$ cat config.mk
export PLATFORM = ihp-sg13g2
export DESIGN_NAME = datapath_sequencer
export DESIGN_NICKNAME = d
export VERILOG_FILES = /design/src/rtl/datapath_sequencer.sv
export SDC_FILE = /design/constraint.sdc
export NUM_CORES = 1
export LEC_CHECK = 0
export BUFFER_PORTS_ARGS = -buffer_cell sg13g2_buf_4
export CAP_MARGIN = 20
export CORE_ASPECT_RATIO = 1.2
export CORE_MARGIN = 35
export CORE_UTILIZATION = 40
export DETAILED_ROUTE_END_ITERATION = 7
export PLACE_DENSITY = 0.72
export SLEW_MARGIN = 5
export SYNTH_ARGS = -nofsm -noshare
export SYNTH_HDL_FRONTEND = slang
export SYNTH_SLANG_ARGS = --single-unit
export TNS_END_PERCENT = 10
$ cat constraint.sdc
create_clock -name clock -period 2 [get_ports clock]
set_clock_uncertainty 0.15 [all_clocks]
set_input_delay 0.4 -clock clock [delete_from_list [all_inputs] [get_ports clock]]
set_output_delay 0.4 -clock clock [all_outputs]
set_load 0.005 [all_outputs]
$ cat src/rtl/datapath_sequencer.sv
// Multi-cycle control sequencer for the 32-bit bus datapath: fetch (T0-T2), ALU execute (T3-T6), retire.
// Optional single-step mode under `define SEQ_STEP_EN (adds the step input and a PAUSE state after RETIRE).
module datapath_sequencer #(
   parameter int MEM_TIMEOUT = 15,
   parameter int COUNT_W     = 16
) (
   input  logic               clock,
   input  logic               clear,
   input  logic               run,
`ifdef SEQ_STEP_EN
   input  logic               step,
`endif
   input  logic               mem_ready,
   input  logic [31:0]        ir,
   output logic               pc_out,
   output logic               mar_in,
   output logic               inc_pc,
   output logic               read,
   output logic               mdr_in,
   output logic               mdr_out,
   output logic               ir_in,
   output logic               y_in,
   output logic [15:0]        reg_out,
   output logic [15:0]        reg_in,
   output logic [4:0]         alu_op,
   output logic               zhigh_in,
   output logic               zlow_in,
   output logic               zhigh_out,
   output logic               zlow_out,
   output logic               hi_in,
   output logic               lo_in,
   output logic               busy,
   output logic               halted,
   output logic               err,
   output logic [COUNT_W-1:0] instr_count
);

   localparam logic [3:0] S_IDLE   = 4'd0;
   localparam logic [3:0] S_T0     = 4'd1;
   localparam logic [3:0] S_T1     = 4'd2;
   localparam logic [3:0] S_T2     = 4'd3;
   localparam logic [3:0] S_T3     = 4'd4;
   localparam logic [3:0] S_T4     = 4'd5;
   localparam logic [3:0] S_T5     = 4'd6;
   localparam logic [3:0] S_T6     = 4'd7;
   localparam logic [3:0] S_RETIRE = 4'd8;
   localparam logic [3:0] S_HALT   = 4'd9;
`ifdef SEQ_STEP_EN
   localparam logic [3:0] S_PAUSE  = 4'd10;
`endif

   localparam logic [4:0] OP_MUL  = 5'b01111;
   localparam logic [4:0] OP_DIV  = 5'b10000;
   localparam logic [4:0] OP_NEG  = 5'b10001;
   localparam logic [4:0] OP_NOT  = 5'b10010;
   localparam logic [4:0] OP_NOP  = 5'b11010;
   localparam logic [4:0] OP_HALT = 5'b11011;

   localparam int TW = $clog2(MEM_TIMEOUT + 1);

   logic [3:0]    state, next_state;
   logic [TW-1:0] tcnt;
   logic          set_err;
   logic          alu_class, is_muldiv, is_unary;
   logic [4:0]    opcode;
   logic [3:0]    ra, rb, rc;
   logic          unused_ir_bits;

   assign opcode         = ir[31:27];
   assign ra             = ir[26:23];
   assign rb             = ir[22:19];
   assign rc             = ir[18:15];
   assign unused_ir_bits = ^ir[14:0];
   assign is_muldiv      = (opcode == OP_MUL) || (opcode == OP_DIV);
   assign is_unary       = (opcode == OP_NEG) || (opcode == OP_NOT);

   always_comb begin
      alu_class = 1'b0;
      case (opcode)
         5'b00011, 5'b00100, 5'b00101, 5'b00110, 5'b00111,
         5'b01000, 5'b01111, 5'b10000, 5'b10001, 5'b10010: alu_class = 1'b1;
         default: alu_class = 1'b0;
      endcase
   end

   always_comb begin
      next_state = state;
      set_err    = 1'b0;
      case (state)
         S_IDLE: if (run) next_state = S_T0;
         S_T0:   next_state = S_T1;
         S_T1: begin
            if (mem_ready) next_state = S_T2;
            else if (tcnt == TW'(MEM_TIMEOUT - 1)) begin
               next_state = S_HALT;
               set_err    = 1'b1;
            end
         end
         S_T2:   next_state = S_T3;
         S_T3: begin
            if (alu_class)              next_state = S_T4;
            else if (opcode == OP_NOP)  next_state = S_RETIRE;
            else if (opcode == OP_HALT) next_state = S_HALT;
            else begin
               next_state = S_HALT;
               set_err    = 1'b1;
            end
         end
         S_T4:   next_state = S_T5;
         S_T5:   next_state = is_muldiv ? S_T6 : S_RETIRE;
         S_T6:   next_state = S_RETIRE;
`ifdef SEQ_STEP_EN
         S_RETIRE: next_state = run ? S_PAUSE : S_IDLE;
         S_PAUSE: begin
            if (!run)      next_state = S_IDLE;
            else if (step) next_state = S_T0;
         end
`else
         S_RETIRE: next_state = run ? S_T0 : S_IDLE;
`endif
         S_HALT: next_state = S_HALT;
         default: next_state = S_IDLE;
      endcase
   end

   // Outputs are decoded from next_state so each strobe is valid for the whole cycle of its state.
   // Note the T3 operand select is taken from ir as presented during T2.
   always_ff @(posedge clock or posedge clear) begin
      if (clear) begin
         state       <= S_IDLE;
         tcnt        <= '0;
         pc_out      <= 1'b0;
         mar_in      <= 1'b0;
         inc_pc      <= 1'b0;
         read        <= 1'b0;
         mdr_in      <= 1'b0;
         mdr_out     <= 1'b0;
         ir_in       <= 1'b0;
         y_in        <= 1'b0;
         reg_out     <= '0;
         reg_in      <= '0;
         alu_op      <= '0;
         zhigh_in    <= 1'b0;
         zlow_in     <= 1'b0;
         zhigh_out   <= 1'b0;
         zlow_out    <= 1'b0;
         hi_in       <= 1'b0;
         lo_in       <= 1'b0;
         busy        <= 1'b0;
         halted      <= 1'b0;
         err         <= 1'b0;
         instr_count <= '0;
      end else begin
         state <= next_state;
         if (state == S_T1 && next_state == S_T1) tcnt <= tcnt + TW'(1);
         else                                     tcnt <= '0;

         pc_out    <= 1'b0;
         mar_in    <= 1'b0;
         inc_pc    <= 1'b0;
         read      <= 1'b0;
         mdr_in    <= 1'b0;
         mdr_out   <= 1'b0;
         ir_in     <= 1'b0;
         y_in      <= 1'b0;
         reg_out   <= '0;
         reg_in    <= '0;
         alu_op    <= '0;
         zhigh_in  <= 1'b0;
         zlow_in   <= 1'b0;
         zhigh_out <= 1'b0;
         zlow_out  <= 1'b0;
         hi_in     <= 1'b0;
         lo_in     <= 1'b0;
         busy      <= 1'b1;
         halted    <= 1'b0;

         case (next_state)
            S_IDLE: busy <= 1'b0;
            S_T0: begin
               pc_out <= 1'b1;
               mar_in <= 1'b1;
               inc_pc <= 1'b1;
            end
            S_T1: begin
               read   <= 1'b1;
               mdr_in <= 1'b1;
            end
            S_T2: begin
               mdr_out <= 1'b1;
               ir_in   <= 1'b1;
            end
            S_T3: begin
               reg_out <= 16'h0001 << rb;
               y_in    <= 1'b1;
            end
            S_T4: begin
               alu_op   <= opcode;
               zhigh_in <= 1'b1;
               zlow_in  <= 1'b1;
               reg_out  <= 16'h0001 << (is_unary ? rb : rc);
            end
            S_T5: begin
               zlow_out <= 1'b1;
               if (is_muldiv) lo_in  <= 1'b1;
               else           reg_in <= 16'h0001 << ra;
            end
            S_T6: begin
               zhigh_out <= 1'b1;
               hi_in     <= 1'b1;
            end
`ifdef SEQ_STEP_EN
            S_PAUSE: busy <= 1'b0;
`endif
            S_HALT: begin
               busy   <= 1'b0;
               halted <= 1'b1;
            end
            default: ;
         endcase

         if (set_err) err <= 1'b1;
         if (next_state == S_RETIRE) instr_count <= instr_count + COUNT_W'(1);
      end
   end

endmodule

==> impl_metrics.env, run 1 <==
export IMPL_via_per_inst=5.67
export IMPL_core_area_sq_um=14100
export IMPL_drt_iter0_markers=103
export IMPL_crit_end="instr_count[13]"
export IMPL_slowest_delay_ps=280
export IMPL_crit_path_end_kind="flop"
export IMPL_post_cts_setup_buffers=0
export IMPL_routabilityCongestion=0.552
export IMPL_fill_cells=748
export IMPL_syn_avg_cell_area_sq_um=19.2
export IMPL_ios=106
export IMPL_arrival_ps=1730
export IMPL_wire_per_inst_um=27.9
export IMPL_path_class="in2reg"
export IMPL_violations="max-fanout violations"
export IMPL_fp_dieW_um=180
export IMPL_cp_top_family="simple AND/OR/NAND/NOR gates"
export IMPL_vias=2472
export IMPL_cts_resized=0
export IMPL_ant_nets=0
export IMPL_crit_cells=9
export IMPL_path_buf_inv=3
export IMPL_worstSkewPairLatency_ps=330
export IMPL_min_period_over_period=0.837
export IMPL_grt_usage=0.0451
export IMPL_setup_viol=0
export IMPL_port_buffers=90
export IMPL_taps=0
export IMPL_yosysWarnings=1
export IMPL_register_area_sq_um=3530
export IMPL_dr_pass1_iters=4
export IMPL_synth_seq_cells=72
export IMPL_clk_pin_slew_ps=30
export IMPL_remaining_drc_errors=0
export IMPL_design_die_area_sq_um=36200
export IMPL_layout_drive_gt1_share=0.268
export IMPL_fin_hold_ws_ps=77.1
export IMPL_p_total_mw=3.90
export IMPL_nets=466
export IMPL_row_count=34
export IMPL_grt_max_degree=17
export IMPL_max_slew_margin=0.884
export IMPL_clock_sinks=72
export IMPL_r2r_end="instr_count[15]"
export IMPL_syn_nets=337
export IMPL_status="finished with violations"
export IMPL_crit_path_cell_trace="buf_4 > nand2b_1 > nor4_2 > o21ai_1 > a221oi_1 > buf_8 > buf_1 > nor3_1 > xor2_1"
export IMPL_r2r_start="state[2]"
export IMPL_drv_cap=0
export IMPL_drv_slew=0
export IMPL_start_kind="input pin"
export IMPL_rsz0062_at_grt="no"
export IMPL_drv_fanout=1
export IMPL_grt_pass1_wl_um=18100
export IMPL_cp_max_fo=8
export IMPL_die_y_um=202
export IMPL_crit_start="ir[29]"
export IMPL_n_antenna_cell=0
export IMPL_fin_tns_setup_ps=0
export IMPL_ys_types=30
export IMPL_vdd_drop_max_v=0.00598
export IMPL_holdCritPathClass="in2reg"
export IMPL_ys_seq_area_frac=0.611
export IMPL_crit_slowest_cell="a221oi_1"
export IMPL_cts_made_buffers=17
export IMPL_initial_core_util=0.411
export IMPL_ff2ff_path_depth=7
export IMPL_overflow=0
export IMPL_hpwl_um=9910
export IMPL_area_growth_pct=32.6
export IMPL_drt_total_wl_um=12100
export IMPL_cts_hold_buf=0
export IMPL_clockRootBuffer="buf_4"
export IMPL_powerDensity_nw_per_um2=509
export IMPL_required_ps=2050
export IMPL_reg2reg_slack_ps=330
export IMPL_clk_path_buf_depth=2
export IMPL_htree_levels=4
export IMPL_p_leak_nw=458
export IMPL_timing_fmax_mhz=597
export IMPL_grt_pass1_vias=2560
export IMPL_worst_slew_pin_slew_ps=291
export IMPL_cts_tree="done"
export IMPL_min_period_ps=1670
export IMPL_antenna_found_initial=0
export IMPL_multi_input_area_sq_um=2050
export IMPL_hold_violations=0
export IMPL_syn_area_sq_um=5780
export IMPL_syn_inst=301
-- synth_stat cells --
library cell | count | share of area
dfrbpq_1 | 72 | 0.61
nor3_1 | 38 | 0.060
nor2_1 | 33 | 0.041
nand2_1 | 19 | 0.024
inv_1 | 17 | 0.016
xor2_1 | 16 | 0.040
nand2b_1 | 11 | 0.017
mux2_1 | 10 | 0.031
nand3_1 | 9 | 0.014
nand3b_1 | 8 | 0.018
o21ai_1 | 7 | 0.011
a21oi_1 | 6 | 0.0094
and2_1 | 6 | 0.0094
buf_1 | 6 | 0.0075
nand4_1 | 6 | 0.011
nor2b_1 | 6 | 0.0094
nor4_1 | 5 | 0.0094
buf_2 | 4 | 0.0063
xnor2_1 | 4 | 0.010
a21o_1 | 3 | 0.0066
a221oi_1 | 3 | 0.0075
and3_1 | 2 | 0.0044
nor4_2 | 2 | 0.0075
or2_1 | 2 | 0.0031
buf_8 | 1 | 0.0041
nand2_2 | 1 | 0.0019
nor2_2 | 1 | 0.0019
nor2b_2 | 1 | 0.0022
or2_2 | 1 | 0.0019
or4_1 | 1 | 0.0025
-- power by group --
part	internal, mW	switching (mW)	total (mW)
clock	0.613	0.375	0.989
sequential	2.16	0.0833	2.25
combinational	0.328	0.335	0.664
total	3.10	0.793	3.90
-- registers in the layout, indices dropped and copies added, names as in the netlist, 4 cells and up --
signal       count
state            4
alu_op           5
tcnt             4
reg_in          16
reg_out         16
instr_count     16
-- how the worst min path moves through the flow --
stage,startpoint,to,slack (ps),cells after the start
after global placement,instr_count[15],instr_count[15],120,1
final,ir[24],reg_in[4],80,2
after global routing,ir[23],reg_in[0],60,2
after detailed placement,instr_count[15],instr_count[15],130,1
after CTS,ir[24],reg_in[4],60,2
after floorplan,instr_count[15],instr_count[15],110,1
-- worst register-to-register path, stage by stage, from the launching register on --
cell	delay (ps)
dfrbpq_1	240
nand2b_1	140
nor3_1	240
a221oi_1	210
buf_8	130
buf_1	140
nor4_2	170
xor2_1	120
-- metrics by stage --
stage | cell area, sq um | std cells | util | worst slack, ps
after floorplan | 5780 | 301 | - | 304
after global placement | 7220 | 411 | 0.514 | 26.5
after detailed placement | 7220 | 411 | 0.514 | 25.8
after CTS | 7660 | 436 | 0.545 | 336
after global routing | 7660 | 436 | 0.545 | 189
final | 7660 | 436 | 0.545 | 326
-- cell usage in the layout, fill, tap and decap left out, drive strengths merged --
cell type    n
buf        138
dfrbpq      72
nor3        38
nor2        34
inv         25
nand2       20
xor2        16
nand2b      11
mux2        10
nand3        9
nand3b       8
o21ai        7
nor2b        7
nor4         7
and2         6
nand4        6
a21oi        6
xnor2        4
a21o         3
a221oi       3
or2          3
and3         2
or4          1
-- metal layers --
layer   GRT usage  wire length (um)  up-vias
Metal1          -                 -     1340
Metal2      0.108              6290     1094
Metal3     0.0751              5700       38
Metal4          0               154        0
Metal5          0                 0        -
-- area by class of cell --
| class | instances | area share |
|---|---|---|
| Inverter | 17 | 0.0123 |
| Multi-Input combinational cell | 201 | 0.268 |
| Clock buffer | 17 | 0.0512 |
| Sequential cell | 72 | 0.460 |
| Clock inverter | 8 | 0.00568 |
| Timing Repair Buffer | 121 | 0.203 |
-- cell families after synthesis --
group                  count (synthesis)  share of synthesized area
flip-flops                            72                      0.611
AND/OR/NAND/NOR                      152                      0.239
buffers and inverters                 28                     0.0339
XOR/XNOR                              20                     0.0503
multiplexers                          10                     0.0314
AO/OA/AOI/OAI                         19                     0.0346
Power figures use the tool's default switching activity.
==> run 2, diff against run 1 <==
==> constraint.sdc (replaced) <==
create_clock -name clock -period 1.4 [get_ports clock]
set_clock_uncertainty 0.15 [all_clocks]
set_input_delay 0.28 -clock clock [delete_from_list [all_inputs] [get_ports clock]]
set_output_delay 0.28 -clock clock [all_outputs]
set_load 0.005 [all_outputs]
==> run 2 against run 1 <==
The flow finishes with violations (max-fanout violations, negative setup slack). Global-route usage increased by 0.30 points. Critical path depth shrank 2. Worst hold slack worse by 56 ps. Via count grew 10%. Utilization increased by 4.9 points. Sequential power increased by 42%. Die area did not move. Critical endpoint is now instr_count[3].
==> impl_metrics.env, run 2 (synthesized netlist as in run 1, its figures left out) <==
export IMPL_status="finished with violations"
export IMPL_violations="max-fanout violations, negative setup slack"
export IMPL_r2r_start="tcnt[1]"
export IMPL_ant_nets=0
export IMPL_overflow=0
export IMPL_clock_sinks=72
export IMPL_drv_slew=0
export IMPL_crit_slowest_cell="nor4_1"
export IMPL_holdCritPathClass="in2reg"
export IMPL_wire_per_inst_um=27.0
export IMPL_design_die_area_sq_um=36200
export IMPL_clk_pin_slew_ps=30
export IMPL_hpwl_um=10600
export IMPL_final_cell_mix="96 x buf_4, 69 x dfrbpq_1, 58 x buf_1, 33 x nor2_1, 29 x nor3_1"
export IMPL_dr_pass1_iters=4
export IMPL_hp_start="mem_ready"
export IMPL_stdcell_count=489
export IMPL_taps=0
export IMPL_timing_fmax_mhz=708
export IMPL_powerDensity_nw_per_um2=703
export IMPL_rsz0062_at_grt="yes"
export IMPL_holdPathStages=3
export IMPL_grt_usage=0.0481
export IMPL_htree_levels=4
export IMPL_routabilityCongestion=0.545
export IMPL_reg2reg_slack_ps=-10
export IMPL_crit_path_cell_trace="and2_2 > nand4_1 > a21oi_1 > a221oi_1 > buf_8 > nor4_1 > xor2_1"
export IMPL_grt_max_degree=17
export IMPL_path_buf_inv=1
export IMPL_register_area_sq_um=3530
export IMPL_layout_commonest_cell="buf_4"
export IMPL_core_area_sq_um=14100
export IMPL_slowest_delay_ps=230
export IMPL_die_y_um=202
export IMPL_grt_pass1_vias=2759
export IMPL_clk_path_buf_depth=2
export IMPL_drt_total_wl_um=13200
export IMPL_multi_input_area_sq_um=2150
export IMPL_vias=2731
export IMPL_path_class="reg2reg"
export IMPL_initial_core_util=0.411
export IMPL_max_slew_margin=0.904
export IMPL_row_count=34
export IMPL_fin_tns_setup_ps=-11.6
export IMPL_drv_fanout=1
export IMPL_vdd_drop_max_v=0.00879
export IMPL_grt_pass1_wl_um=19200
export IMPL_placedCellCount=452
export IMPL_min_period_over_period=1.01
export IMPL_fill_cells=721
export IMPL_setup_viol=1
export IMPL_nets=519
export IMPL_hold_violations=0
export IMPL_fin_hold_ws_ps=21.5
export IMPL_cts_tree="done"
export IMPL_fin_util=0.593
export IMPL_antenna_found_initial=0
export IMPL_ff2ff_path_depth=7
export IMPL_r2r_end="instr_count[3]"
export IMPL_port_buffers=90
export IMPL_remaining_drc_errors=0
export IMPL_clockRootBuffer="buf_4"
export IMPL_cp_top_family="simple AND/OR/NAND/NOR gates"
export IMPL_via_per_inst=5.58
export IMPL_start_kind="flop"
export IMPL_crit_cells=7
export IMPL_drv_cap=0
export IMPL_n_antenna_cell=0
export IMPL_arrival_ps=1470
export IMPL_fp_dieW_um=180
export IMPL_hold_end="ir_in"
export IMPL_setup_ws_ps=-11.6
export IMPL_min_period_ps=1410
export IMPL_cp_max_fo=7
export IMPL_top_regs="instr_count (16), reg_in (16), reg_out (16)"
export IMPL_required_ps=1460
export IMPL_area_growth_pct=44.5
export IMPL_ios=106
export IMPL_worstSkewPairLatency_ps=330
export IMPL_cts_made_buffers=17
export IMPL_worst_slew_pin_slew_ps=240
export IMPL_crit_path_end_kind="flop"
export IMPL_p_leak_nw=424
export IMPL_drt_iter0_markers=162
export IMPL_layout_drive_gt1_share=0.321
## run 2: cell types whose count changed in the layout (fill, tap and decap cells not counted), sizes merged
cell,change
buf,+51
dlygate4sd3,+2
## run 2: layout make-up
| cell class | instances | area share |
|---|---|---|
| clock inverter | 8 | 0.00522 |
| timing repair buffer | 174 | 0.255 |
| multi-input combinational | 201 | 0.258 |
| clock buffer | 17 | 0.0470 |
| sequential | 72 | 0.423 |
| inverter | 17 | 0.0113 |
## run 2: stage by stage
step           worst slack [ps]  total power [mW]  cell area, sq um
3_5_place_dp               -334              4.37              7620
5_1_grt                    -107              6.11              8340
4_1_cts                   -11.5              5.84              8180
2_1_floorplan              -176              3.71              5780
3_3_place_gp               -354              4.34              7620
6_report                  -11.6              5.86              8340
## run 2: power by group
part           switching (mW)  internal [mW]  total (mW)
registers              0.0916           3.10        3.19
logic                   0.592          0.674        1.27
clock network           0.534          0.877        1.41
total                    1.22           4.65        5.86
## run 2: how the worst max path moves through the flow
stage                  from              end  slack, ps
global placement     ir[30]   instr_count[6]       -350
global route        tcnt[2]   instr_count[6]       -110
detailed placement   ir[30]       reg_out[5]       -330
floorplan            ir[30]  instr_count[15]       -180
CTS                 tcnt[1]   instr_count[3]        -10
finish              tcnt[1]   instr_count[3]        -10
## run 2: timing repair
action                                  CTS  global route
hold buffers                              2             0
setup buffers                             3             7
pin swaps                                 9            17
endpoints found under the setup margin   29            54
cloned                                    0             0
hold endpoints to repair                  4             0
gates resized for setup                  13            15
## run 2: per-layer routing
metal,track usage,up-vias,routed length [um]
Metal4,0,0,338
Metal2,0.115,1216,6870
Metal1,-,1449,-
Metal3,0.0801,66,5980
Metal5,0,-,0
## run 2: worst min-delay path, cell delays in order
cell and delay [ps]:
buf_4 60, buf_1 60, and2_1 70
